This design was run with a modified .lib file in place of the original IHP SG13G2 PDK's. Gate delays, capacitances and power were changed (see the excerpt below), so these are not the results of the original IHP SG13G2. The PDK's .lef, .gds and wire RC files are unchanged.

## src/rtl/uart_pkg.sv

```systemverilog
// rtl/uart_pkg.sv - shared UART frame encodings, TX state type and frame length helper
package uart_pkg;

   localparam int PAR_NONE = 0;
   localparam int PAR_ODD  = 1;
   localparam int PAR_EVEN = 2;

   typedef enum logic [2:0] {
      IDLE  = 3'd0,
      START = 3'd1,
      DATA  = 3'd2,
      PAR   = 3'd3,
      STOP  = 3'd4
   } tx_state_t;

   function automatic int frame_bits(input int data_bits, input int parity, input int stop_bits);
      return 1 + data_bits + ((parity != PAR_NONE) ? 1 : 0) + stop_bits;
   endfunction

endpackage

```

## src/rtl/uart_baud_tick.sv

```systemverilog
// rtl/uart_baud_tick.sv - BIT_TIME-modulo bit timer with synchronous restart and one-cycle tick
module uart_baud_tick #(
   parameter int BIT_TIME = 10
) (
   input  logic clk,
   input  logic rst_n,
   input  logic restart,
   output logic tick
);

   localparam int CW = $clog2(BIT_TIME);
   localparam logic [CW-1:0] LAST = CW'(BIT_TIME - 1);

   logic [CW-1:0] count;

   assign tick = !restart && (count == LAST);

   always_ff @(posedge clk or negedge rst_n) begin
      if (!rst_n) begin
         count <= '0;
      end else if (restart || tick) begin
         count <= '0;
      end else begin
         count <= count + 1'b1;
      end
   end

endmodule

```

## src/rtl/uart_tx_framed.sv

```systemverilog
// rtl/uart_tx_framed.sv - framed UART transmitter with one-entry holding register and status outputs
module uart_tx_framed
   import uart_pkg::*;
#(
   parameter int CLOCK_FREQ = 125_000_000,
   parameter int BAUD_RATE  = 115_200,
   parameter int DATA_BITS  = 8,
   parameter int PARITY     = 0,
   parameter int STOP_BITS  = 1
) (
   input  logic                 clk,
   input  logic                 rst_n,
   input  logic [DATA_BITS-1:0] data_in,
   input  logic                 data_in_valid,
   output logic                 data_in_ready,
   output logic                 serial_out,
   output logic                 busy,
   output logic                 frame_done
);

   localparam int BIT_TIME   = CLOCK_FREQ / BAUD_RATE;
   localparam int FRAME_BITS = frame_bits(DATA_BITS, PARITY, STOP_BITS);
   localparam int CW         = $clog2(FRAME_BITS);
   localparam logic [CW-1:0] LAST_DATA = CW'(DATA_BITS);
   localparam logic [CW-1:0] LAST_BIT  = CW'(FRAME_BITS - 1);

   if (BIT_TIME < 2 || DATA_BITS < 5 || DATA_BITS > 9 || PARITY < PAR_NONE || PARITY > PAR_EVEN ||
       STOP_BITS < 1 || STOP_BITS > 2) begin : g_bad_params
      $fatal(1, "uart_tx_framed: illegal frame or baud parameters");
   end

   tx_state_t            state;
   tx_state_t            state_next;
   logic [DATA_BITS-1:0] hold_data;
   logic                 hold_valid;
   logic [DATA_BITS-1:0] shift;
   logic                 par_q;
   logic [CW-1:0]        bit_cnt;
   logic                 bit_tick;
   logic                 baud_restart;
   logic                 last_stop;
   logic                 load;
   logic                 accept;
   logic                 line_next;

   // bit_cnt indexes the frame bit: 0 = start, 1..DATA_BITS = data, then parity and stops
   assign baud_restart  = (state == IDLE);
   assign last_stop     = (state == STOP) && bit_tick && (bit_cnt == LAST_BIT);
   assign load          = hold_valid && ((state == IDLE) || last_stop);
   assign data_in_ready = ~hold_valid;
   assign accept        = data_in_valid && data_in_ready;

   uart_baud_tick #(
      .BIT_TIME (BIT_TIME)
   ) u_baud (
      .clk     (clk),
      .rst_n   (rst_n),
      .restart (baud_restart),
      .tick    (bit_tick)
   );

   always_comb begin
      state_next = state;
      case (state)
         IDLE:    if (hold_valid) state_next = START;
         START:   if (bit_tick) state_next = DATA;
         DATA:    if (bit_tick && bit_cnt == LAST_DATA) state_next = (PARITY != PAR_NONE) ? PAR : STOP;
         PAR:     if (bit_tick) state_next = STOP;
         STOP:    if (last_stop) state_next = hold_valid ? START : IDLE;
         default: state_next = IDLE;
      endcase
   end

   always_comb begin
      line_next = 1'b1;
      case (state)
         START:   line_next = 1'b0;
         DATA:    line_next = shift[0];
         PAR:     line_next = par_q;
         default: line_next = 1'b1;
      endcase
   end

   always_ff @(posedge clk or negedge rst_n) begin
      if (!rst_n) begin
         state <= IDLE;
      end else begin
         state <= state_next;
      end
   end

   always_ff @(posedge clk or negedge rst_n) begin
      if (!rst_n) begin
         hold_valid <= 1'b0;
         hold_data  <= '0;
      end else if (accept) begin
         hold_valid <= 1'b1;
         hold_data  <= data_in;
      end else if (load) begin
         hold_valid <= 1'b0;
      end
   end

   always_ff @(posedge clk or negedge rst_n) begin
      if (!rst_n) begin
         shift   <= '0;
         par_q   <= 1'b0;
         bit_cnt <= '0;
      end else if (load) begin
         shift   <= hold_data;
         par_q   <= (^hold_data) ^ (PARITY == PAR_ODD);
         bit_cnt <= '0;
      end else if (bit_tick && state != IDLE) begin
         bit_cnt <= bit_cnt + 1'b1;
         if (state == DATA) shift <= shift >> 1;
      end
   end

   // Outputs are registered one cycle behind the state so they line up with the pin
   always_ff @(posedge clk or negedge rst_n) begin
      if (!rst_n) begin
         serial_out <= 1'b1;
         frame_done <= 1'b0;
         busy       <= 1'b0;
      end else begin
         serial_out <= line_next;
         frame_done <= last_stop;
         busy       <= (state != IDLE) || hold_valid;
      end
   end

endmodule

```

## config.mk

```make
export PLATFORM = ihp-sg13g2
export DESIGN_NAME = uart_tx_framed
export DESIGN_NICKNAME = d
export VERILOG_FILES = /design/src/rtl/uart_pkg.sv /design/src/rtl/uart_baud_tick.sv /design/src/rtl/uart_tx_framed.sv
export SDC_FILE = /design/constraint.sdc
export NUM_CORES = 1
export LEC_CHECK = 0
export ABC_AREA = 1
export BUFFER_PORTS_ARGS = -buffer_cell sg13g2_buf_2
export CORE_ASPECT_RATIO = 1.1
export CORE_UTILIZATION = 55
export CTS_CLUSTER_SIZE = 7
export DETAILED_ROUTE_END_ITERATION = 8
export HOLD_SLACK_MARGIN = 0.03
export LIB_FILES = /design/modified/sg13g2_stdcell_typ_1p20V_25C.lib
export PLACE_DENSITY_LB_ADDON = 0.05
export SYNTH_ARGS = -nofsm -noshare
export SYNTH_HDL_FRONTEND = slang
export SYNTH_SLANG_ARGS = --single-unit
```

## constraint.sdc

```tcl
create_clock -name clk -period 1.6 [get_ports clk]
set_clock_uncertainty 0.2 [all_clocks]
set_input_delay 0.16 -clock clk [delete_from_list [all_inputs] [get_ports clk]]
set_output_delay 0.16 -clock clk [all_outputs]
set_load 0.03 [all_outputs]
```

## ihp-sg13g2_excerpts/config.mk

```make
# From ihp-sg13g2/config.mk (excerpt)
# A value set with ?= is a default, which the design's own settings replace.
export DONT_USE_CELLS += \
sg13g2_lgcp_1 \
sg13g2_sighold \
sg13g2_slgcp_1 \
sg13g2_dfrbp_2
export CORE_MARGIN ?= 17.5
export PLACE_DENSITY ?= 0.65
export MIN_ROUTING_LAYER    ?= Metal2
export MAX_ROUTING_LAYER    ?= Metal5
```

## ihp-sg13g2_excerpts/tech.lef

```lef
# From ihp-sg13g2/lef/sg13g2_tech.lef (excerpt)
LAYER Metal2
  TYPE ROUTING ;
  DIRECTION VERTICAL ;
  PITCH 0.48 ;
  WIDTH 0.20 ;
END Metal2
LAYER Metal3
  TYPE ROUTING ;
  DIRECTION HORIZONTAL ;
  PITCH 0.42 ;
  WIDTH 0.20 ;
END Metal3
LAYER Metal4
  TYPE ROUTING ;
  DIRECTION VERTICAL ;
  PITCH 0.48 ;
  WIDTH 0.20 ;
END Metal4
LAYER Metal5
  TYPE ROUTING ;
  DIRECTION HORIZONTAL ;
  PITCH 0.42 ;
  WIDTH 0.20 ;
END Metal5
# From ihp-sg13g2/lef/sg13g2_stdcell.lef (excerpt)
SITE CoreSite
  CLASS CORE ;
  SIZE 0.48 BY 3.78 ;
END CoreSite
```

## ihp-sg13g2_excerpts/setRC.tcl

```tcl
# From ihp-sg13g2/setRC.tcl (excerpt)
# Resistance in kohm and capacitance in pF, per um of wire. Final timing uses extracted values instead.
set_layer_rc -layer Metal2 -resistance 2.53519E-03 -capacitance 1.69121E-04
set_layer_rc -layer Metal3 -resistance 1.54329E-03 -capacitance 1.82832E-04
set_layer_rc -layer Metal4 -resistance 6.31424E-04 -capacitance 1.66454E-04
set_layer_rc -layer Metal5 -resistance 6.84051E-04 -capacitance 8.57431E-05
set_wire_rc -signal -resistance 2.07259E-03 -capacitance 1.73072E-04
set_wire_rc -clock -resistance 2.48603E-03 -capacitance 1.44812E-04
```

## ihp-sg13g2_excerpts/modified/cells.lib

```liberty
/* modified .lib (not the original values) */
/* An excerpt, not the whole library; the values are the modified ones that the flow read. Cells:
   for some kinds of gate, the type with the most instances after synthesis of run 1. Some cells of
   the worst setup path after layout of run 1 are included. Delay tables are given for some arcs of
   that path, cut to the rows and columns near its slews and loads. Where several tables fit an
   arc's edges, the slowest sets its delay; tables that set no delay on this path are left out. The
   other tables are samples, cut to their first index points. Other cells, attributes and tables are
   omitted. */
/* /design/modified/sg13g2_stdcell_typ_1p20V_25C.lib (modified) */
library (sg13g2_stdcell_typ_1p20V_25C) {
  delay_model : table_lookup;
  capacitive_load_unit (1,pf);
  leakage_power_unit : "1pW";
  time_unit : "1ns";
  voltage_unit : "1V";
  input_threshold_pct_fall : 50;
  input_threshold_pct_rise : 50;
  nom_voltage : 1.2;
  output_threshold_pct_fall : 50;
  output_threshold_pct_rise : 50;
  slew_lower_threshold_pct_fall : 20;
  slew_lower_threshold_pct_rise : 20;
  slew_upper_threshold_pct_fall : 80;
  slew_upper_threshold_pct_rise : 80;
  power_lut_template (POWER_7x7ds1) {
    variable_1 : input_transition_time;
    variable_2 : total_output_net_capacitance;
  }
  lu_table_template (TIMING_DELAY_7x7ds1) {
    variable_1 : input_net_transition;
    variable_2 : total_output_net_capacitance;
  }
  power_lut_template (passive_POWER_7x1ds1) {
    variable_1 : input_transition_time;
  }
  cell (sg13g2_a21oi_1) {
    area : 9.072;
    cell_leakage_power : 294.206;
    pin (Y) {
      direction : "output";
      function : "!((A1*A2)+B1)";
      timing () {
        related_pin : "A1";
        timing_sense : negative_unate;
        timing_type : combinational;
        cell_rise (TIMING_DELAY_7x7ds1) {
          index_1 ("0.0186, 0.0966");
          index_2 ("0.001, 0.0234, 0.039");
          values ( \
            "0.0501939, 0.191212, 0.287548", \
            "0.0777331, 0.225943, 0.322732" \
          );
        }
      }
    }
    pin (A1) {
      direction : "input";
      capacitance : 0.00355643;
      rise_capacitance : 0.00352339;
      fall_capacitance : 0.00358947;
    }
    pin (A2) {
      direction : "input";
      capacitance : 0.0035984;
      rise_capacitance : 0.00365307;
      fall_capacitance : 0.00354373;
    }
    pin (B1) {
      direction : "input";
      capacitance : 0.00339638;
      rise_capacitance : 0.00347958;
      fall_capacitance : 0.00331319;
    }
  }
  cell (sg13g2_and2_1) {
    area : 9.072;
    cell_leakage_power : 229.809;
    pin (X) {
      direction : "output";
      function : "(A*B)";
      timing () {
        related_pin : "A";
        timing_sense : positive_unate;
        timing_type : combinational;
        cell_rise (TIMING_DELAY_7x7ds1) {
          index_1 ("0.0186, 0.0966");
          index_2 ("0.001, 0.0234, 0.039");
          values ( \
            "0.0556899, 0.113469, 0.150179", \
            "0.0827292, 0.141326, 0.177972" \
          );
        }
      }
    }
    pin (A) {
      direction : "input";
      capacitance : 0.00277139;
      rise_capacitance : 0.00277336;
      fall_capacitance : 0.00276941;
    }
    pin (B) {
      direction : "input";
      capacitance : 0.00276437;
      rise_capacitance : 0.00282256;
      fall_capacitance : 0.00270619;
    }
  }
  cell (sg13g2_buf_2) {
    area : 9.072;
    pin (X) {
      direction : "output";
      function : "A";
      timing () {
        related_pin : "A";
        timing_sense : positive_unate;
        timing_type : combinational;
        cell_rise (TIMING_DELAY_7x7ds1) {
          index_1 ("0.0966, 0.174");
          index_2 ("0.001, 0.0468");
          values ( \
            "0.100989, 0.177901", \
            "0.127152, 0.205663" \
          );
        }
      }
    }
    pin (A) {
      direction : "input";
      capacitance : 0.00306453;
      rise_capacitance : 0.00311571;
      fall_capacitance : 0.00301336;
    }
  }
  cell (sg13g2_buf_8) {
    area : 23.5872;
    cell_leakage_power : 886.643;
    pin (X) {
      direction : "output";
      function : "A";
    }
    pin (A) {
      direction : "input";
      capacitance : 0.010022;
      rise_capacitance : 0.0101894;
      fall_capacitance : 0.00985458;
    }
  }
  cell (sg13g2_dfrbpq_1) {
    area : 48.9888;
    cell_leakage_power : 709.617;
    pin (Q) {
      direction : "output";
      function : "IQ";
      timing () {
        related_pin : "CLK";
        timing_sense : non_unate;
        timing_type : rising_edge;
        cell_fall (TIMING_DELAY_7x7ds1) {
          index_1 ("0.0186, 0.0966");
          index_2 ("0.0234, 0.039");
          values ( \
            "0.161021, 0.187673", \
            "0.190077, 0.216834" \
          );
        }
      }
    }
    pin (CLK) {
      direction : "input";
      capacitance : 0.0034344;
      rise_capacitance : 0.00368199;
      fall_capacitance : 0.00314555;
      internal_power () {
        rise_power (passive_POWER_7x1ds1) {
          index_1 ("0.0186, 0.0966, 0.174");
          values ( \
            "0.010384, 0.0100209, 0.0100457" \
          );
        }
      }
    }
    pin (D) {
      direction : "input";
      capacitance : 0.00176033;
      rise_capacitance : 0.00174782;
      fall_capacitance : 0.00177285;
    }
    pin (RESET_B) {
      direction : "input";
      capacitance : 0.00630746;
      rise_capacitance : 0.00631977;
      fall_capacitance : 0.00629719;
    }
    ff (IQ,IQN) {
      clear : "RESET_B'";
      clocked_on : "CLK";
      next_state : "D";
    }
  }
  cell (sg13g2_inv_1) {
    area : 5.4432;
    cell_leakage_power : 96.3949;
    pin (Y) {
      direction : "output";
      function : "!(A)";
      timing () {
        related_pin : "A";
        timing_sense : negative_unate;
        timing_type : combinational;
        cell_rise (TIMING_DELAY_7x7ds1) {
          index_1 ("0.0186, 0.0966");
          index_2 ("0.001, 0.0234");
          values ( \
            "0.0217986, 0.0899907", \
            "0.0422234, 0.135022" \
          );
        }
      }
    }
    pin (A) {
      direction : "input";
      capacitance : 0.00286745;
      rise_capacitance : 0.0029192;
      fall_capacitance : 0.00281571;
    }
  }
  cell (sg13g2_nand2_1) {
    area : 7.2576;
    cell_leakage_power : 158.429;
    pin (Y) {
      direction : "output";
      function : "!(A*B)";
      internal_power () {
        related_pin : "B";
        rise_power (POWER_7x7ds1) {
          index_1 ("0.0186, 0.0966");
          index_2 ("0.001, 0.0234, 0.039");
          values ( \
            "0.00230178, 0.00247588, 0.00244675", \
            "0.00212177, 0.00231524, 0.00232138" \
          );
        }
      }
    }
    pin (A) {
      direction : "input";
      capacitance : 0.00277049;
      rise_capacitance : 0.00281053;
      fall_capacitance : 0.00273045;
    }
    pin (B) {
      direction : "input";
      capacitance : 0.002859;
      rise_capacitance : 0.00297219;
      fall_capacitance : 0.00274579;
    }
  }
  cell (sg13g2_nand2_2) {
    area : 10.8864;
    pin (Y) {
      direction : "output";
      function : "!(A*B)";
      timing () {
        related_pin : "B";
        timing_sense : negative_unate;
        timing_type : combinational;
        cell_rise (TIMING_DELAY_7x7ds1) {
          index_1 ("0.0966, 0.174");
          index_2 ("0.001, 0.0468");
          values ( \
            "0.0502359, 0.137509", \
            "0.0630354, 0.173087" \
          );
        }
      }
    }
    pin (A) {
      direction : "input";
      capacitance : 0.00536796;
      rise_capacitance : 0.00545685;
      fall_capacitance : 0.00527907;
    }
    pin (B) {
      direction : "input";
      capacitance : 0.0054846;
      rise_capacitance : 0.00571422;
      fall_capacitance : 0.00525499;
    }
  }
  cell (sg13g2_nor2_1) {
    area : 7.2576;
    cell_leakage_power : 174.139;
    pin (Y) {
      direction : "output";
      function : "!(A+B)";
      internal_power () {
        related_pin : "B";
        rise_power (POWER_7x7ds1) {
          index_1 ("0.0186, 0.0966");
          index_2 ("0.001, 0.0234, 0.039");
          values ( \
            "0.00208262, 0.00247215, 0.00247449", \
            "0.00200484, 0.002236, 0.00226911" \
          );
        }
      }
    }
    pin (A) {
      direction : "input";
      capacitance : 0.00297987;
      rise_capacitance : 0.00295194;
      fall_capacitance : 0.0030078;
    }
    pin (B) {
      direction : "input";
      capacitance : 0.00286068;
      rise_capacitance : 0.00293291;
      fall_capacitance : 0.00278843;
    }
  }
  cell (sg13g2_nor2b_2) {
    area : 12.7008;
    pin (Y) {
      direction : "output";
      function : "!(A+!B_N)";
      timing () {
        related_pin : "A";
        timing_sense : negative_unate;
        timing_type : combinational;
        cell_fall (TIMING_DELAY_7x7ds1) {
          index_1 ("0.0186, 0.0966, 0.174");
          index_2 ("0.001, 0.0468");
          values ( \
            "0.018047, 0.0685907", \
            "0.035366, 0.110171", \
            "0.0444792, 0.141439" \
          );
        }
      }
    }
    pin (A) {
      direction : "input";
      capacitance : 0.00555822;
      rise_capacitance : 0.00571142;
      fall_capacitance : 0.00540502;
    }
    pin (B_N) {
      direction : "input";
      capacitance : 0.00262686;
      rise_capacitance : 0.00267052;
      fall_capacitance : 0.0025832;
    }
  }
  cell (sg13g2_nor3_2) {
    area : 16.3296;
    pin (Y) {
      direction : "output";
      function : "!(A+B+C)";
      timing () {
        related_pin : "A";
        timing_sense : negative_unate;
        timing_type : combinational;
        cell_rise (TIMING_DELAY_7x7ds1) {
          index_1 ("0.0186, 0.0966");
          index_2 ("0.001, 0.0468");
          values ( \
            "0.0628384, 0.247062", \
            "0.0854014, 0.271684" \
          );
        }
      }
    }
    pin (A) {
      direction : "input";
      capacitance : 0.0056445;
      rise_capacitance : 0.00558003;
      fall_capacitance : 0.00570896;
    }
    pin (B) {
      direction : "input";
      capacitance : 0.00563676;
      rise_capacitance : 0.00563515;
      fall_capacitance : 0.00563837;
    }
    pin (C) {
      direction : "input";
      capacitance : 0.00546041;
      rise_capacitance : 0.00562829;
      fall_capacitance : 0.00529253;
    }
  }
  cell (sg13g2_o21ai_1) {
    area : 9.072;
    cell_leakage_power : 265.944;
    pin (Y) {
      direction : "output";
      function : "!((A1+A2)*B1)";
      timing () {
        related_pin : "B1";
        timing_sense : negative_unate;
        timing_type : combinational;
        when : "(!A1 * A2)";
        cell_rise (TIMING_DELAY_7x7ds1) {
          index_1 ("0.0186, 0.0966");
          index_2 ("0.001, 0.0234");
          values ( \
            "0.0199206, 0.0789359", \
            "0.0379939, 0.111915" \
          );
        }
      }
    }
    pin (A1) {
      direction : "input";
      capacitance : 0.00330412;
      rise_capacitance : 0.0033949;
      fall_capacitance : 0.00321334;
    }
    pin (A2) {
      direction : "input";
      capacitance : 0.00327379;
      rise_capacitance : 0.00345699;
      fall_capacitance : 0.00309059;
    }
    pin (B1) {
      direction : "input";
      capacitance : 0.00314544;
      rise_capacitance : 0.00323363;
      fall_capacitance : 0.00305725;
    }
  }
  cell (sg13g2_or2_1) {
    area : 9.072;
    cell_leakage_power : 166.598;
    pin (X) {
      direction : "output";
      function : "(A+B)";
      timing () {
        related_pin : "A";
        timing_sense : positive_unate;
        timing_type : combinational;
        cell_rise (TIMING_DELAY_7x7ds1) {
          index_1 ("0.0186, 0.0966, 0.174");
          index_2 ("0.001, 0.0234");
          values ( \
            "0.0445297, 0.0966494", \
            "0.073889, 0.126422", \
            "0.0928226, 0.146043" \
          );
        }
      }
    }
    pin (A) {
      direction : "input";
      capacitance : 0.0025675;
      rise_capacitance : 0.00255767;
      fall_capacitance : 0.00257732;
    }
    pin (B) {
      direction : "input";
      capacitance : 0.002389;
      rise_capacitance : 0.00244292;
      fall_capacitance : 0.00233508;
    }
  }
  cell (sg13g2_xnor2_1) {
    area : 14.5152;
    cell_leakage_power : 288.255;
    pin (Y) {
      direction : "output";
      function : "!(A^B)";
      timing () {
        related_pin : "A";
        timing_sense : non_unate;
        timing_type : combinational;
        cell_rise (TIMING_DELAY_7x7ds1) {
          index_1 ("0.0186, 0.0966");
          index_2 ("0.001, 0.0234");
          values ( \
            "0.0620116, 0.212513", \
            "0.0934091, 0.249185" \
          );
        }
      }
    }
    pin (A) {
      direction : "input";
      capacitance : 0.00663371;
      rise_capacitance : 0.00667288;
      fall_capacitance : 0.00659455;
    }
    pin (B) {
      direction : "input";
      capacitance : 0.00600421;
      rise_capacitance : 0.00602934;
      fall_capacitance : 0.00597907;
    }
  }
}
```

(results with the modified .lib)
; The excerpt's cells in the synthesized netlist of run 1
[synth_cells_by_type]
columns = lib_cell, n, area_um2
row1 = dfrbpq_1, 39, 1910.6
row2 = nor2_1, 36, 261.3
row3 = nand2_1, 31, 225.0
row4 = inv_1, 23, 125.2
row5 = o21ai_1, 22, 199.6
row6 = xnor2_1, 5, 72.6
row7 = nor2b_2, 4, 50.8
row8 = and2_1, 4, 36.3
row9 = nor3_2, 3, 49.0
row10 = nand2_2, 3, 32.7
row11 = buf_8, 2, 47.2
row12 = a21oi_1, 2, 18.1
row13 = or2_1, 2, 18.1
row14 = other types (11), 50, 479.0
row15 = all cells, 226, 3525.4

; Cell delays on the worst setup path of the routed design of run 1
; Loads are pin plus wire capacitance. Wire resistance can move a delay away from a plain table lookup.
[layout_launch]
kind = reg2reg
launch_clock_arrival_ns = 0.2508
[layout_path_arcs]
columns = lib_cell, pins, edges, wire_delay_in_ns, input_transition_ns, load_cap_pF, arc_delay_ns, out_arrival_ns
row1 = dfrbpq_1, CLK -> Q, rise -> fall, 0.0000, 0.0447, 0.0255, 0.1741, 0.4249
row2 = nor3_2, A -> Y, fall -> rise, 0.0003, 0.0646, 0.0210, 0.1571, 0.5823
row3 = nand2_1, A -> Y, rise -> fall, 0.0001, 0.1485, 0.0212, 0.1820, 0.7644
row4 = nand2_2, B -> Y, fall -> rise, 0.0003, 0.1577, 0.0304, 0.1276, 0.8923
row5 = nor2b_2, A -> Y, rise -> fall, 0.0004, 0.1004, 0.0061, 0.0442, 0.9370
row6 = nor2_2, B -> Y, fall -> rise, 0.0000, 0.0285, 0.0368, 0.1283, 1.0654
row7 = buf_2, A -> X, rise -> rise, 0.0008, 0.1483, 0.0312, 0.1696, 1.2357
row8 = nand2_1, A -> Y, rise -> fall, 0.0003, 0.0813, 0.0061, 0.0753, 1.3112
row9 = o21ai_1, B1 -> Y, fall -> rise, 0.0000, 0.0567, 0.0038, 0.0372, 1.3484
[layout_path_end]
arrival_ns = 1.3485
required_time_ns = 1.5605
path_slack_ns = 0.2120

(results with the modified .lib)
==> results.toml, run 1 <==
[global_route]
antenna_found_initial = 0
grtUsageTotal_pct = 6.46
grt_pass1_vias = 1601
grt_max_degree = 9
grt_overflow_total = 0
grt_pass1_wl_mm = 9.43

[clock_network]
clkSlewWorstSetupHoldPaths_ns = 0.05
clockBufferDepth = 2
cts_num_sinks = 39
cts_buffers = 9
clkLatencyLatePin_ns = 0.26
cts_resized = 0
cts-root-buf = "buf_4"
cts_tree = "done"
cts_max_level = 3

[yosys]
synthTopCellsByArea = "dfrbpq_1, nor2_1, nand2_1, nor3_1, o21ai_1"
syn_area_per_cell_um2 = 15.6
netlist_area_um2 = 3530
ys_types = 24
ys_seq_area_share_pct = 54.2
synth_seq_cells = 39
ys_warn_count = 1
synth_nets = 237
synth_top_area_share_pct = 54.2
yosysTopAreaCell = "dfrbpq_1"
syn_inst = 226

[power]
powerDensity_nw_per_um2 = 454
total_leakage_power_uw = 0.208
p_clk_share_pct = 22.5
switching_share_pct = 18.5
seqPwrFrac_pct = 70.4
internal_power_uw = 1480
vdd_drop_max_mv = 3.64
power.switching_uw = 336
combPwrFrac_pct = 7.1

[worst_hold_path]
hold_class = "flip-flop to flip-flop"

[timing]
maxSlewHeadroom_pct = 88.6
period_minus_slack_ns = 1.39
timing.final.crit_share_pct = 86.7
setup_viol = 0
finalWorstSetupSlack_ns = 0.212
hold_ws_ns = 0.0352
rsz0062_at_grt = "no"
timing.fmax_ghz = 0.720
hold_violations = 0
final.setup.tns_ns = 0
tightest_slew_ns = 0.285
final_max_slew_viol_count = 0
drv_fanout = 0

[floorplan]
io_pins = 15
initial_core_util_pct = 58.6
dieHeight_um = 119
nWellTaps = 0
design.core.area_um2 = 6020
num_rows = 21
dieArea_um2 = 13200
dieWidth_um = 111

[layout]
fin_util_pct = 66.6
synthToLayoutAreaGrowth_pct = 13.7
finalNetCount = 282
final_layout_size_suffix_gt1_share_pct = 14.4
antennaDiodeCount = 0

[worst_setup_path]
crit_start = "state[0]"
rrSetupSlack_ns = 0.21
required_ns = 1.56
cp-start-kind = "flip-flop"
end_kind = "flip-flop"
worstSetupPathType = "flip-flop to flip-flop"
rr_startpoint = "state[0]"
crit_path_max_fanout = 8
worstReg2RegEnd = "shift[6]"
crit_arrival_ns = 1.35
r2r_cells = 8
worstSetupEndpoint = "shift[6]"

[route]
route.antenna.remaining_nets = 0
drc_errors = 0
via_count = 1565
avgViaCountPerCell = 5.80
drt_iter0_markers = 70
first_pass_iters = 4
routedWlPerCell_um = 20.6
drt_wl_total_mm = 5.55

[place]
globalplace.congestion = 0.505
port_buffers = 14
dpl_worst_slack_ns = 0.227
dp_hpwl_mm = 4.25

[run]
drv_cap = 0

[run_status]
outcome = "completed"
[how the worst min path moves through the flow]
stage                    start         endpoint  slack, ns  depth (start not counted)
3_5_place_dp   u_baud.count[0]  u_baud.count[0]       0.01                          1
3_3_place_gp   u_baud.count[0]  u_baud.count[0]       0.01                          1
5_1_grt                  par_q            par_q       0.05                          2
2_1_floorplan  u_baud.count[0]  u_baud.count[0]     -0.002                          1
4_1_cts               shift[1]         shift[1]       0.04                          2
6_report                 par_q            par_q       0.04                          2
[worst max-delay path, cell delays in order (launching register included)]
cell and delay [ns]:
dfrbpq_1 0.17, nor3_2 0.16, nand2_1 0.18, nand2_2 0.13, nor2b_2 0.04, nor2_2 0.13, buf_2 0.17, nand2_1 0.08
o21ai_1 0.04
[sequential cells by signal (all words and copies together), names as in the netlist]
register      count
bit_cnt           4
busy              1
frame_done        1
hold_data         8
hold_valid        1
par_q             1
serial_out        1
shift             8
state             3
u_baud.count     11
[synth_stat cells]
cell type / count
xnor2_1: 5
nand2_1: 31
nor3_2: 3
nor2_1: 36
buf_1: 1
nand2_2: 3
nor2_2: 2
xor2_1: 3
dfrbpq_1: 39
o21ai_1: 22
a21o_1: 1
nor2b_1: 10
inv_1: 23
or2_1: 2
nor4_1: 1
buf_4: 1
buf_8: 2
inv_2: 2
nor2b_2: 4
a21oi_1: 2
nor3_1: 24
and2_1: 4
nand2b_1: 3
nand3_1: 2
[stage by stage]
stage / instances / total power (uW) / area, um^2
CTS: 270 / 1830 / 4010
floorplan: 226 / 1370 / 3530
global placement: 248 / 1410 / 3670
detailed placement: 248 / 1410 / 3670
finish: 270 / 1820 / 4010
global route: 270 / 1880 / 4010
[kinds of logic after synthesis]
kind of cell    count (synthesis)  share of synthesized area (%)
compound gates                 25                           6.54
xor+xnor                        8                           3.29
buf+inv                        29                           5.92
flops                          39                           54.2
simple gates                  125                           30.1
[layer usage]
| metal | global-route usage (%) | vias to the layer above | wire, um |
|---|---|---|---|
| Metal5 | 0 | - | 0 |
| Metal2 | 18.1 | 690 | 3230 |
| Metal4 | 0 | 0 | 138 |
| Metal3 | 8.97 | 36 | 2180 |
| Metal1 | - | 839 | - |
[layout by cell type (no fill, tap or decap)]
cell type / instances
xor2_1: 3
or2_1: 2
o21ai_1: 22
nor3_2: 3
nor2_2: 2
nand2_1: 31
nand2_2: 3
inv_1: 23
inv_2: 2
dlygate4sd3_1: 12
buf_4: 9
nor4_1: 1
a21o_1: 1
nor2_1: 36
a21oi_1: 2
buf_2: 16
and2_1: 4
dfrbpq_1: 39
nor2b_2: 4
nor2b_1: 10
nand2b_1: 3
nand3_1: 2
nor3_1: 24
xnor2_1: 5
buf_1: 11
[power groups by stage]
stage          combinational [uW]  sequential [uW]  clock (uW)
6_report                      130             1280         410
5_1_grt                       145             1280         455
4_1_cts                       130             1280         418
3_5_place_dp                  116             1300           0
3_3_place_gp                  113             1300           0
2_1_floorplan                75.1             1290           0
[cell type report]
| class | instances | area (um^2) |
|---|---|---|
| multi-input combinational | 158 | 1410 |
| timing repair buffer | 38 | 412 |
| sequential | 39 | 1910 |
| inverter | 25 | 140 |
| fill | 292 | 2010 |
| clock buffer | 10 | 140 |
[repair_timing]
item	in CTS	in global routing
endpoints found under the hold margin	13	0
setup buffers	0	0
hold buffers	12	0
Note: power is estimated with default switching activity, not from simulation.
==> run 2: changes to the inputs <==
Settings changed: CORE_MARGIN from default to 20.
(results with the modified .lib)
==> run 2 against run 1 <==
Worst hold slack improved by 0.0012 ns. Flip-flop and latch count did not move. Global-route usage fell by 0.75 points. Critical path depth did not move. Cell count rose by 0.37%. Utilization rose by 0.39 points. Register-to-register slack improved by 0.06 ns. Sequential power barely moved. Non-clock buffer count rose by 1. Sequential share of layout area fell by 0.28 points. Routed wire length rose by 1.2%. Critical path type is now input port to flip-flop. Highest routed layer unchanged.
==> results.toml, run 2 (synthesis gave the netlist of run 1 again) <==
[worst_hold_path]
hold-path-endpoint = "shift[1]"
hold_start = "shift[1]"
hold_depth = 2
hold_class = "flip-flop to flip-flop"

[clock_network]
clockBufferDepth = 2
cts_tree = "done"
cts_buffers = 9
clkSlewWorstSetupHoldPaths_ns = 0.05
cts_resized = 0
cts_max_level = 3
clkLatencyLatePin_ns = 0.26
cts-root-buf = "buf_4"
cts_num_sinks = 39

[route]
route.antenna.remaining_nets = 0
first_pass_iters = 4
highest_layer = "Metal4"
metal2_length_mm = 3.19
route.metal4.wl_um = 131
wl_metal3_mm = 2.29
routedWlPerCell_um = 20.7
via_count = 1568
avgViaCountPerCell = 5.79
drt_iter0_markers = 83
drt_wl_total_mm = 5.61
drc_errors = 0

[floorplan]
initial_core_util_pct = 58.6
nWellTaps = 0
dieArea_um2 = 14400
num_rows = 21
design.core.area_um2 = 6020
io_pins = 15
dieWidth_um = 116
dieHeight_um = 124

[worst_setup_path]
crit_path_max_fanout = 7
worstReg2RegEnd = "shift[5]"
end_kind = "flip-flop"
cp_slowest_stage_delay_ns = 0.40
rrSetupSlack_ns = 0.27
slowest_stage = "dlygate4sd3_1"
required_ns = 1.57
worstSetupPathType = "input port to flip-flop"
rr_startpoint = "state[2]"
crit_arrival_ns = 1.46
cp-start-kind = "input port"
r2r_cells = 8
crit_chain = "dlygate4sd3_1 -> buf_2 -> inv_1 -> nor2_1 -> buf_1 -> nand2_1 -> o21ai_1 -> dlygate4sd3_1"
crit_top_cell = "dlygate4sd3_1"

[layout]
largest_reg_flops = 11
antennaDiodeCount = 0
n_fill_cell = 297
final_common_cell = "dfrbpq_1"
fin_util_pct = 67.0
regMostFlops = "u_baud.count"
final_layout_size_suffix_gt1_share_pct = 14.8
final_cell_mix = "dfrbpq_1, nor2_1, nand2_1, nor3_1, inv_1"
reg.largest.list = "u_baud.count (11), hold_data (8), shift (8)"
finalNetCount = 283
synthToLayoutAreaGrowth_pct = 14.4

[global_route]
grt_max_degree = 9
grt_pass1_wl_mm = 9.23
antenna_found_initial = 0
grtUsageTotal_pct = 5.70
grt_overflow_total = 0
grt_pass1_vias = 1627

[timing]
timing.fmax_ghz = 0.670
maxSlewHeadroom_pct = 88.5
tightest_slew_ns = 0.289
hold_violations = 0
finalWorstSetupSlack_ns = 0.108
final_max_slew_viol_count = 0
setup_viol = 0
rsz0062_at_grt = "no"
final.setup.tns_ns = 0
drv_fanout = 0
period_minus_slack_ns = 1.49
hold_ws_ns = 0.0363
timing.final.crit_share_pct = 93.3

[place]
dpl_worst_slack_ns = 0.273
dp_hpwl_mm = 4.19
globalplace.congestion = 0.506
port_buffers = 14

[run]
drv_cap = 0

[power]
total_leakage_power_uw = 0.205
powerDensity_nw_per_um2 = 452
vdd_drop_max_mv = 5.62

[run_status]
outcome = "completed"
==> run 2: routing by layer <==
| metal | GRT usage, % | up-vias |
|---|---|---|
| Metal5 | 0 | - |
| Metal1 | - | 843 |
| Metal2 | 15.9 | 697 |
| Metal3 | 7.95 | 28 |
| Metal4 | 0 | 0 |
==> run 2: timing repair <==
action,CTS,global route
hold endpoints to repair,13,0
setup buffers,0,0
hold buffers,12,0
==> run 2: worst max path at each step <==
stage	startpoint	end	slack, ns	cells after the start
2_1_floorplan	u_baud.count[2]	shift[4]	0.43	11
6_report	data_in_valid	hold_data[4]	0.11	8
4_1_cts	data_in_valid	hold_data[4]	0.12	8
3_5_place_dp	state[0]	shift[5]	0.27	8
5_1_grt	data_in_valid	hold_data[4]	0.06	8
3_3_place_gp	state[2]	shift[4]	0.28	8
==> run 2: per-stage QoR <==
step / instances / area, um^2 / power (uW)
floorplan: 226 / 3530 / 1370
CTS: 271 / 4030 / 1830
global placement: 249 / 3700 / 1410
finish: 271 / 4030 / 1820
detailed placement: 249 / 3700 / 1410
global route: 271 / 4030 / 1890
==> run 2: area by class of cell <==
class / count / area [um^2] / area share [%]
Clock buffer: 10 / 140 / 3.47
Inverter: 25 / 140 / 3.47
Multi-Input combinational cell: 158 / 1410 / 34.9
Sequential cell: 39 / 1910 / 47.4
Timing Repair Buffer: 39 / 435 / 10.8
==> run 2: power breakdown <==
group,internal (uW),switching [uW],total (uW)
clock network,164,244,408
registers,1260,19.7,1280
logic,61.6,70.7,132
==> run 2: worst max-delay path, delay by kind of cell <==
kind | cells | cell delay, ns
buf+inv | 5 | 1.08
simple gates | 2 | 0.18
compound gates | 1 | 0.04
